File: config.mk
export PLATFORM = ihp-sg13g2
export DESIGN_NAME = dma_mem_arb
export DESIGN_NICKNAME = d
export VERILOG_FILES = /design/src/rtl/dma_mem_arb_pkg.sv /design/src/rtl/dma_mem_arb.sv
export SDC_FILE = /design/constraint.sdc
export NUM_CORES = 1
export LEC_CHECK = 0
export BUFFER_PORTS_ARGS = -buffer_cell sg13g2_buf_2
export CAP_MARGIN = 20
export CORE_ASPECT_RATIO = 2
export CORE_MARGIN = 20
export CORE_UTILIZATION = 50
export CTS_BUF_LIST = sg13g2_buf_16
export DETAILED_ROUTE_END_ITERATION = 10
export GPL_TIMING_DRIVEN = 0
export PLACE_DENSITY = 0.85
export SYNTH_ARGS = -nofsm -noshare
export SYNTH_HDL_FRONTEND = slang
export SYNTH_SLANG_ARGS = --single-unit
File: constraint.sdc
create_clock -name clk -period 1.4 [get_ports clk]
set_clock_uncertainty 0.15 [all_clocks]
set_input_delay 0.35 -clock clk [delete_from_list [all_inputs] [get_ports clk]]
set_output_delay 0.35 -clock clk [all_outputs]
set_load 0.005 [all_outputs]
File: src/rtl/dma_mem_arb_pkg.sv
// Shared constants and types for the DMA / CPU memory arbiter.
package dma_mem_arb_pkg;

    // Physical byte address width, shared with the RK05 register block.
    localparam int DMA_ADDR_W = 18;
    localparam int DATA_W     = 16;

    typedef enum logic [1:0] {
        ARB_IDLE = 2'd0,
        ARB_CPU  = 2'd1,
        ARB_DMA  = 2'd2,
        ARB_DONE = 2'd3
    } arb_state_e;

    // Qualified memory operation latched when a requester is granted.
    typedef enum logic [1:0] {
        OP_NONE = 2'd0,
        OP_RD   = 2'd1,
        OP_WR   = 2'd2
    } arb_op_e;

    // Write wins when both strobes are set; neither strobe gives a no-op cycle.
    function automatic arb_op_e qualify_op(input logic rd, input logic wr);
        if (wr) begin
            return OP_WR;
        end
        if (rd) begin
            return OP_RD;
        end
        return OP_NONE;
    endfunction

endpackage

File: src/rtl/dma_mem_arb.sv
// Memory-side arbiter: interleaves CPU cycles with RK05 DMA word transfers
// on a single RAM port, limiting DMA bursts when the CPU is waiting.
module dma_mem_arb
    import dma_mem_arb_pkg::*;
#(
    parameter int DMA_BURST = 8,
    parameter int ADDR_W    = DMA_ADDR_W
) (
    input  logic              clk,
    input  logic              reset,
    input  logic              cpu_req,
    input  logic              cpu_rd,
    input  logic              cpu_wr,
    input  logic [ADDR_W-1:0] cpu_addr,
    input  logic [DATA_W-1:0] cpu_wdata,
    output logic [DATA_W-1:0] cpu_rdata,
    output logic              cpu_done,
    output logic              cpu_stall,
    input  logic              dma_req,
    input  logic              dma_rd,
    input  logic              dma_wr,
    input  logic [ADDR_W-1:0] dma_addr,
    input  logic [DATA_W-1:0] dma_data_out,
    output logic [DATA_W-1:0] dma_data_in,
    output logic              dma_ack,
    output logic [ADDR_W-2:0] ram_addr,
    output logic [DATA_W-1:0] ram_wdata,
    output logic              ram_rd,
    output logic              ram_wr,
    input  logic [DATA_W-1:0] ram_rdata,
    input  logic              ram_ready
);

    localparam int               CNT_W     = $clog2(DMA_BURST + 1);
    localparam logic [CNT_W-1:0] BURST_MAX = CNT_W'(DMA_BURST);

    arb_state_e        state_q, state_d;
    arb_op_e           op_q, op_d;
    logic              owner_dma_q, owner_dma_d;
    logic [ADDR_W-2:0] addr_q, addr_d;
    logic [DATA_W-1:0] wdata_q, wdata_d;
    logic [DATA_W-1:0] rdata_q, rdata_d;
    logic [CNT_W-1:0]  burst_cnt_q, burst_cnt_d;
    logic              dma_win;
    logic              in_ram_cyc;
    logic              unused_addr_lsb;

    // Word transfers only: the byte-select bit of both addresses is dropped.
    assign unused_addr_lsb = cpu_addr[0] ^ dma_addr[0];

    // DMA has priority unless it has used up its burst while the CPU waits.
    assign dma_win = dma_req && !(cpu_req && (burst_cnt_q == BURST_MAX));

    // Next-state logic: grant, RAM handshake, completion pulse and burst accounting.
    always_comb begin
        state_d     = state_q;
        op_d        = op_q;
        owner_dma_d = owner_dma_q;
        addr_d      = addr_q;
        wdata_d     = wdata_q;
        rdata_d     = rdata_q;
        burst_cnt_d = burst_cnt_q;
        case (state_q)
            ARB_IDLE: begin
                if (!dma_req) begin
                    burst_cnt_d = '0;
                end
                if (dma_win) begin
                    owner_dma_d = 1'b1;
                    op_d        = qualify_op(dma_rd, dma_wr);
                    addr_d      = dma_addr[ADDR_W-1:1];
                    wdata_d     = dma_data_out;
                    state_d     = (op_d == OP_NONE) ? ARB_DONE : ARB_DMA;
                end else if (cpu_req) begin
                    owner_dma_d = 1'b0;
                    op_d        = qualify_op(cpu_rd, cpu_wr);
                    addr_d      = cpu_addr[ADDR_W-1:1];
                    wdata_d     = cpu_wdata;
                    state_d     = (op_d == OP_NONE) ? ARB_DONE : ARB_CPU;
                end
            end
            ARB_CPU, ARB_DMA: begin
                if (ram_ready) begin
                    if (op_q == OP_RD) begin
                        rdata_d = ram_rdata;
                    end
                    state_d = ARB_DONE;
                end
            end
            ARB_DONE: begin
                state_d = ARB_IDLE;
                if (owner_dma_q) begin
                    if (burst_cnt_q != BURST_MAX) begin
                        burst_cnt_d = burst_cnt_q + CNT_W'(1);
                    end
                end else begin
                    burst_cnt_d = '0;
                end
            end
            default: state_d = ARB_IDLE;
        endcase
    end

    // State and datapath registers; reset abandons any cycle in flight.
    always_ff @(posedge clk) begin
        if (reset) begin
            state_q     <= ARB_IDLE;
            op_q        <= OP_NONE;
            owner_dma_q <= 1'b0;
            addr_q      <= '0;
            wdata_q     <= '0;
            rdata_q     <= '0;
            burst_cnt_q <= '0;
        end else begin
            state_q     <= state_d;
            op_q        <= op_d;
            owner_dma_q <= owner_dma_d;
            addr_q      <= addr_d;
            wdata_q     <= wdata_d;
            rdata_q     <= rdata_d;
            burst_cnt_q <= burst_cnt_d;
        end
    end

    assign in_ram_cyc  = (state_q == ARB_CPU) || (state_q == ARB_DMA);
    assign ram_rd      = in_ram_cyc && (op_q == OP_RD);
    assign ram_wr      = in_ram_cyc && (op_q == OP_WR);
    assign ram_addr    = addr_q;
    assign ram_wdata   = wdata_q;
    assign cpu_done    = (state_q == ARB_DONE) && !owner_dma_q;
    assign dma_ack     = (state_q == ARB_DONE) && owner_dma_q;
    assign cpu_rdata   = rdata_q;
    assign dma_data_in = rdata_q;
    assign cpu_stall   = dma_req || (state_q == ARB_DMA) ||
                         ((state_q == ARB_DONE) && owner_dma_q);

endmodule

==> impl_metrics.toml, run 1 <==
[sta]
fin_crit_sh_pct = 98.47
layout_min_cycle_time_ns = 1.379
maxSlewHeadroom_pct = 92.47
rsz0062_at_grt = "yes"
whs_ns = 0.1484
finalSetupViolCount = 0
tightest_slew_ns = 0.1889
drv_fanout = 1
final_hold_viol_count = 0
timing.fmax_ghz = 0.7254
slew_viol_final = 0
setup_tns_ns = 0

[floorplan]
tap_cells = 0
start_util_pct = 52.19
die_h_um = 200.6
core_sq_um = 12350
die-area_sq_um = 24120
row_count = 41
num_io_pins = 163
die_x_um = 120.3

[critical_path]
r2r-end = "op_q[0]"
cp.required_ns = 0.90
critPathKind = "register to output pin"
worstPathArrival_ns = 0.88
ff2ff_setup_slack_ns = 0.05
regToRegStartpoint = "burst_cnt_q[0]"
cp-end-kind = "output pin"
crit_path_start_kind = "register"
worst-path-max-fanout = 8
worst-r2r-cell-count = 7

[run_status]
outcome = "finished with violations"
failed_checks = "fanout limit"

[hold_path]
worstHoldStart = "ram_wdata[7]"
hold_path.class = "register to register"
hold_depth = 2
min_to = "ram_wdata[7]"

[detailed_routing]
drt_iter0_drc = 308
vias_per_cell = 5.878
antenna_left = 0
first_pass_iters = 4
wl_per_cell_um = 28.79
routed_wl_um = 19520
via_count = 3985
drc = 0

[place]
place_inst = 641
gp_congestion = 0.5623
port_buffers = 159
hpwlAfterDp_um = 15530

[run]
cap_violations = 0

[cells_and_area]
final_cell_count_no_fill = 678
layout_common_cells = "buf_2, nand4_1, tiehi"
layout-drive-gt1-share_pct = 35.25
postLayoutCoreUtil_pct = 78.06
fill_cells = 544
syn2layout_area_growth_pct = 49.58
final_nets = 767
final_common_cell = "buf_2"
multi_input_area_sq_um = 2791
layout.area.seq_sq_um = 2847
num_antenna_cells = 0

[global_routing]
globalRouteOverflowTotal = 0
grt_max_degree = 17
antenna_found_initial = 0
track_usage_pct = 11.00
grt_first_pass_wirelength_um = 27890
grt_pass1_vias = 3752

[synth]
synth.area.mux_share_pct = 4.505
synth.yosys.seq_area_share_pct = 44.09
synth_comb_area_leader = "simple AND/OR/NAND/NOR gates"
synth_xor_area_share_pct = 0.4505
ys_types = 30
synthesis.area_sq_um = 6445
yosys_warnings = 1
ys.flop_type = "dfrbpq_1"
synth-seq-cells = 58
synth-simple-area-share_pct = 28.41
synth_cells = 389
avgSynthCellArea_sq_um = 16.57
synth-compound-area-share_pct = 9.741

[clocking]
htreeDepth = 4
clkTransAtPathRegs_ns = 0.02
insertion_delay_ns = 0.21
cts_buffers = 17
clockRootBuffer = "buf_16"
clock_sinks = 58
cts_tree = "done"
hold_buffers = 0
cts.path.max_buffers = 2

[pwr]
leakagePower_nw = 251.8
ir_drop_uv = 6496
p_per_area_nw_per_um2 = 601.4
[what timing repair did]
item / 4_1_cts / 5_1_grt
setup endpoints to repair: 50 / 41
pin swaps: 8 / 7
setup buffers: 9 / 8
resized for setup: 29 / 21
gates cloned: 0 / 0
[through the flow]
step	power (mW)	worst slack, ns	area, sq um
5_1_grt	5.969	-0.03625	9640
3_5_place_dp	3.310	-0.3489	8562
4_1_cts	5.767	0.002326	9549
2_1_floorplan	2.944	0.1488	6858
6_report	5.798	0.02146	9640
3_3_place_gp	3.242	-0.09687	8301
[power breakdown]
group	total [mW]	internal (mW)	switching, mW
clock network	2.39	1.76	0.633
logic	0.881	0.456	0.425
registers	2.53	2.46	0.0638
total	5.80	4.68	1.12
[layer usage]
layer	vias up	wire (um)	GRT usage [%]	share of wire, %
Metal5	-	0	0	0
Metal4	0	1408	0.4752	7.2
Metal3	237	7262	14.05	37
Metal2	1789	10850	31.72	56
Metal1	1959	-	-	-
[sequential cells by signal, indices dropped and copies added (netlist names)]
name / flops
ram_addr: 17
burst_cnt_q: 4
cpu_rdata: 16
op_q: 2
ram_wdata: 16
state_q: 2
owner_dma_q: 1
[Yosys cell counts (all sizes together), types with 3 or more instances]
| cell | count | share of area [%] |
|---|---|---|
| a21o | 36 | 7.1 |
| a21oi | 8 | 1.2 |
| and2 | 17 | 2.4 |
| buf | 54 | 12 |
| dfrbpq | 58 | 44 |
| inv | 10 | 0.84 |
| mux2 | 16 | 4.5 |
| nand2 | 39 | 4.4 |
| nand2b | 3 | 0.42 |
| nand3 | 39 | 5.5 |
| nand4 | 68 | 11 |
| nor2 | 9 | 1.1 |
| nor3 | 8 | 1.2 |
| o21ai | 7 | 0.99 |
| or2 | 4 | 0.56 |
| or3 | 3 | 0.59 |
[worst max-delay path, cell delays in order, from the launching register on]
cell and delay [ns]:
dfrbpq_2 0.20, buf_16 0.08, xnor2_1 0.11, buf_2 0.10
nor3_2 0.07, buf_2 0.10
[cell families after synthesis]
logic type / count (synthesis)
AOI/OAI and AO/OA: 53
and+or+nand+nor: 194
DFF: 58
buffers and inverters: 65
muxes: 16
other: 1
xor gates and xnor gates: 2
[worst max-delay path by stage]
stage	depth (start not counted)	to	slack (ns)	from
CTS	8	ram_wdata[2]	0.002	cpu_req
global placement	7	ram_wdata[14]	-0.1	cpu_req
finish	5	ram_wr	0.02	state_q[1]
detailed placement	8	ram_addr[5]	-0.35	state_q[1]
floorplan	6	op_q[1]	0.15	cpu_req
global route	5	ram_wr	-0.04	state_q[1]
[area by class of cell]
class                      instances  area share [%]
sequential                        58           29.53
multi-input combinational        265           28.95
timing repair buffer             212           21.02
clock buffer                      17           7.999
buffer                            52           7.228
tie                               58           4.367
inverter                          10          0.5647
clock inverter                     6          0.3388
No activity file was read; power rests on OpenSTA's default activity.
==> run 2: changes to the inputs <==
--- a/config.mk
+++ b/config.mk
@@ -13,6 +13,7 @@
 export CTS_BUF_LIST = sg13g2_buf_16
 export DETAILED_ROUTE_END_ITERATION = 10
 export GPL_TIMING_DRIVEN = 0
+export MAX_ROUTING_LAYER = Metal4
 export PLACE_DENSITY = 0.85
 export SYNTH_ARGS = -nofsm -noshare
 export SYNTH_HDL_FRONTEND = slang
==> run 2 against run 1 <==
The flow still finishes with violations (fanout limit); first-iteration DRC count fell by 9.7%; utilization rose by 0.69 points; critical path depth rose by 3; via count barely moved; die area did not move; setup slack improved by 0.0048 ns; register-to-register slack got worse by 0.02 ns; routed wire length rose by 0.89%; critical path type is now register to register; highest routed layer unchanged.
==> impl_metrics.toml, run 2 (same netlist as run 1, synthesis figures left out) <==
[pwr]
pwr-share-clk_pct = 41.0
power_frac_seq_pct = 43.3
comb_power_share_pct = 15.6
internal_power_mw = 4.698
leakagePower_nw = 248.7
swShare_pct = 19.40
p_per_area_nw_per_um2 = 599.4
ir_drop_uv = 7134
p_sw_mw = 1.131

[place]
hpwlAfterDp_um = 15530
dpl_cell_area_sq_um = 8562
port_buffers = 159
gp_congestion = 0.7012

[sta]
finalSetupViolCount = 0
rsz0062_at_grt = "yes"
fin_crit_sh_pct = 98.12
tightest_slew_ns = 0.2049
layout_min_cycle_time_ns = 1.374
drv_fanout = 1
slew_viol_final = 0
final_hold_viol_count = 0
timing.fmax_ghz = 0.7279
maxSlewHeadroom_pct = 91.83

[clocking]
htreeDepth = 4
clockRootBuffer = "buf_16"
cts_buffers = 17
insertion_delay_ns = 0.21
clock_sinks = 58
cts.path.max_buffers = 2
hold_buffers = 0
cts_tree = "done"
clkTransAtPathRegs_ns = 0.02

[global_routing]
globalRouteOverflowTotal = 0
grt_pass1_vias = 3759
track_usage_pct = 15.26
grt_first_pass_wirelength_um = 27960
grt_max_degree = 17
antenna_found_initial = 0

[cells_and_area]
final_common_cell = "buf_2"
final_nets = 773
postLayoutCoreUtil_pct = 78.75
fill_cells = 535
layout_common_cells = "buf_2, nand4_1, tiehi"
layout-drive-gt1-share_pct = 35.09
syn2layout_area_growth_pct = 50.90
largest_reg_flops = 17
num_antenna_cells = 0
finalInstanceArea_sq_um = 9725

[critical_path]
crit_slowest_cell = "dfrbpq_2"
crit_chain = "buf_16 -> or2_1 -> nor3_2 -> buf_8 -> buf_8 -> buf_2 -> nand4_1 -> nand3_1"
crit_path_start_kind = "register"
cp-end-kind = "register"
cp_slowest_stage_delay_ns = 0.20
cp.required_ns = 1.34
cp_common_cell = "buf_8"
worst-path-max-fanout = 8
worstPathArrival_ns = 1.31
critPathKind = "register to register"

[detailed_routing]
wl_per_cell_um = 28.79
antenna_left = 0
via_count = 3988
drc = 0
routed_wl_um = 19690
vias_per_cell = 5.830
first_pass_iters = 4
drt_iter0_drc = 278

[hold_path]
hold_path.class = "register to register"

[floorplan]
row_count = 41
tap_cells = 0
die-area_sq_um = 24120
start_util_pct = 52.19
num_io_pins = 163
core_sq_um = 12350
die_h_um = 200.6
die_x_um = 120.3

[run_status]
failed_checks = "fanout limit"
outcome = "finished with violations"

[run]
cap_violations = 0
run 2: cell count changes in the layout (fill, tap and decap cells not counted):
cell / before / now
buf_2: 180 / 181
buf_1: 50 / 55
buf_16: 19 / 20
buf_4: 12 / 10
buf_8: 19 / 20
run 2: per-stage QoR:
step           cells  hold WS, ns  worst slack [ns]  setup TNS [ns]  total power [mW]
2_1_floorplan    446       0.1377            0.1488               0             2.944
3_3_place_gp     605       0.1406          -0.09687          -2.361             3.242
3_5_place_dp     641       0.1446           -0.3489          -12.98             3.310
4_1_cts          672       0.1401          0.002326               0             5.767
5_1_grt          684       0.1412          -0.02422        -0.05320             5.991
6_report         684       0.1469           0.02628               0             5.829
run 2: path summary, 6_finish.rpt:
path	from	end	slack, ns	depth (start not counted)
worst max register to register	state_q[1]	op_q[1]	0.03	8
worst min-delay path	ram_wdata[7]	ram_wdata[7]	0.15	2
worst max-delay path	state_q[1]	op_q[1]	0.03	8
worst min register to register	ram_wdata[7]	ram_wdata[7]	0.15	2
run 2: area by class of cell:
type	count	area, sq um	share of cell area, %
repair buffers	217	2074	21.32
inverters	10	54.43	0.5597
multi-input cells	265	2791	28.69
tie cells	58	420.9	4.328
flip-flops and latches	58	2847	29.27
plain buffers	53	734.8	7.556
clock inverters	6	32.66	0.3358
clock buffers	17	771.1	7.929
run 2: routing by layer:
layer / global-route usage [%] / vias to the layer above / wire length, um
Metal1: - / 1970 / -
Metal4: 0.4752 / 0 / 1382
Metal2: 31.68 / 1787 / 10970
Metal5: - / - / 0
Metal3: 14.02 / 231 / 7333
run 2: power by group through the flow:
stage	sequential (mW)	combinational (mW)	clock (mW)
floorplan	2.53	0.419	0
global placement	2.53	0.714	0
detailed placement	2.54	0.775	0
CTS	2.52	0.832	2.41
global route	2.54	0.977	2.48
finish	2.53	0.910	2.39
run 2: worst max-delay path, delay by kind of cell, from the launching register on:
family	cells	cell delay [ns]
simple gates	4	0.49
flops	1	0.20
buf+inv	4	0.41
run 2: what timing repair did:
| action | CTS | global route |
|---|---|---|
| gates resized for setup | 29 | 21 |
| hold endpoints to repair | 0 | 0 |
| pin swaps | 8 | 7 |
| gates cloned | 0 | 0 |
| setup buffers | 9 | 13 |
| endpoints found under the setup margin | 50 | 41 |
==> run 3: changes to the inputs <==
--- a/config.mk
+++ b/config.mk
@@ -8,13 +8,12 @@
 export BUFFER_PORTS_ARGS = -buffer_cell sg13g2_buf_2
 export CAP_MARGIN = 20
 export CORE_ASPECT_RATIO = 2
-export CORE_MARGIN = 20
-export CORE_UTILIZATION = 50
-export CTS_BUF_LIST = sg13g2_buf_16
+export CORE_MARGIN = 25
+export CORE_UTILIZATION = 54
 export DETAILED_ROUTE_END_ITERATION = 10
 export GPL_TIMING_DRIVEN = 0
 export MAX_ROUTING_LAYER = Metal4
-export PLACE_DENSITY = 0.85
+export PLACE_DENSITY = 0.91
 export SYNTH_ARGS = -nofsm -noshare
 export SYNTH_HDL_FRONTEND = slang
 export SYNTH_SLANG_ARGS = --single-unit
==> constraint.sdc (replaced) <==
create_clock -name clk -period 1.6 [get_ports clk]
set_clock_uncertainty 0.15 [all_clocks]
set_input_delay 0.4 -clock clk [delete_from_list [all_inputs] [get_ports clk]]
set_output_delay 0.4 -clock clk [all_outputs]
set_load 0.005 [all_outputs]
==> run 3 against run 2 <==
The flow still finishes with violations (fanout limit); flip-flop and latch count did not move; critical path type unchanged; largest cell class unchanged; non-clock buffer count shrank 17; critical path depth stayed put; largest power group unchanged; global-route usage decreased by 0.90 points.
==> impl_metrics.toml, run 3 (same netlist as run 1, synthesis figures left out) <==
[sta]
whs_ns = 0.1217
setup_tns_ns = 0
layout_min_cycle_time_ns = 1.538
fin_ws_ns = 0.06162
drv_fanout = 1
maxSlewHeadroom_pct = 91.03
timing.fmax_ghz = 0.6500
final_hold_viol_count = 0
tightest_slew_ns = 0.2250
rsz0062_at_grt = "no"
finalSetupViolCount = 0
fin_crit_sh_pct = 96.15
slew_viol_final = 0

[place]
gp_congestion = 0.7201
place_ws_ns = -0.2144
place_inst = 640
port_buffers = 159
hpwlAfterDp_um = 16160
dpl_cell_area_sq_um = 8555

[critical_path]
worstPathArrival_ns = 1.55
worst-r2r-cell-count = 8
critPathKind = "register to register"
crit_path_start_kind = "register"
worst-path-max-fanout = 8
cp.required_ns = 1.62
cp-end-kind = "register"

[cells_and_area]
layout.area.seq_sq_um = 2845
syn2layout_area_growth_pct = 46.31
final_cell_count_no_fill = 667
fill_cells = 477
finalInstanceArea_sq_um = 9429
multi_input_area_sq_um = 2781
largest_reg_flops = 17
postLayoutCoreUtil_pct = 81.20
final_nets = 756
layout_common_cells = "buf_2, nand4_1, tiehi"
num_antenna_cells = 0
final_common_cell = "buf_2"
layout-drive-gt1-share_pct = 32.83

[pwr]
leakagePower_nw = 220.3
p_per_area_nw_per_um2 = 529.4
finalPower_mw = 4.992
ir_drop_uv = 7883

[clocking]
htreeDepth = 4
hold_buffers = 0
clkTransAtPathRegs_ns = 0.03
clockRootBuffer = "buf_8"
insertion_delay_ns = 0.29
clock_sinks = 58
cts_buffers = 17
cts.path.max_buffers = 2
cts_tree = "done"

[floorplan]
tap_cells = 0
die_h_um = 204.5
die_x_um = 127.3
core_sq_um = 11610
num_io_pins = 163
start_util_pct = 55.50
row_count = 40
die-area_sq_um = 26020

[detailed_routing]
drt_iter0_drc = 449
vias_per_cell = 5.982
wl_per_cell_um = 29.54
drc = 0
wl_metal3_um = 7726
first_pass_iters = 5
routed_wl_um = 19710
wl_metal2_um = 10070
route.metal4.wl_um = 1905
antenna_left = 0
via_count = 3990

[run]
cap_violations = 0

[run_status]
outcome = "finished with violations"
failed_checks = "fanout limit"

[global_routing]
grt_pass1_vias = 3768
grt_first_pass_wirelength_um = 28540
antenna_found_initial = 0
grt_max_degree = 17
track_usage_pct = 14.37
globalRouteOverflowTotal = 0

[hold_path]
hold_path.class = "input port to register"
hold_depth = 2
[run 3: worst paths after layout]
check        slack [ns]             end           from
max                0.06   ram_wdata[11]     state_q[1]
min                0.12  burst_cnt_q[1]          reset
max reg2reg        0.06   ram_wdata[11]     state_q[1]
min reg2reg        0.15   ram_wdata[13]  ram_wdata[13]
[run 3: metal layers]
| layer | part of all wire (%) | GRT usage (%) | up-vias |
|---|---|---|---|
| Metal5 | 0 | - | - |
| Metal4 | 9.7 | 1.171 | 0 |
| Metal3 | 39 | 13.86 | 267 |
| Metal2 | 51 | 28.21 | 1784 |
| Metal1 | - | - | 1939 |
[run 3: critical path, stage by stage (launching register included)]
cell and delay [ns]:
dfrbpq_2 0.19, buf_16 0.07, buf_4 0.09, nor2_2 0.18, buf_2 0.15, buf_1 0.19
nand4_1 0.19, a21o_1 0.15, nand3_1 0.05
[run 3: repair_timing]
item | CTS | global route
endpoints found under the hold margin | 0 | 0
setup endpoints to repair | 29 | 38
pin swaps | 2 | 2
setup buffers | 2 | 1
resized for setup | 5 | 10
[run 3: cell type report]
cell class / instances / share of cell area (%)
clock buffers: 17 / 7.947
repair buffers: 198 / 18.88
clock inverters: 6 / 0.3464
plain buffers: 55 / 8.101
tie cells: 58 / 4.464
multi-input cells: 265 / 29.50
flip-flops and latches: 58 / 30.17
inverters: 10 / 0.5965
[run 3: report_power, final]
group          total, mW  internal [mW]  switching [mW]
logic              0.723          0.361           0.363
clock network       2.07           1.50           0.563
registers           2.20           2.15          0.0509
total               4.99           4.02           0.976
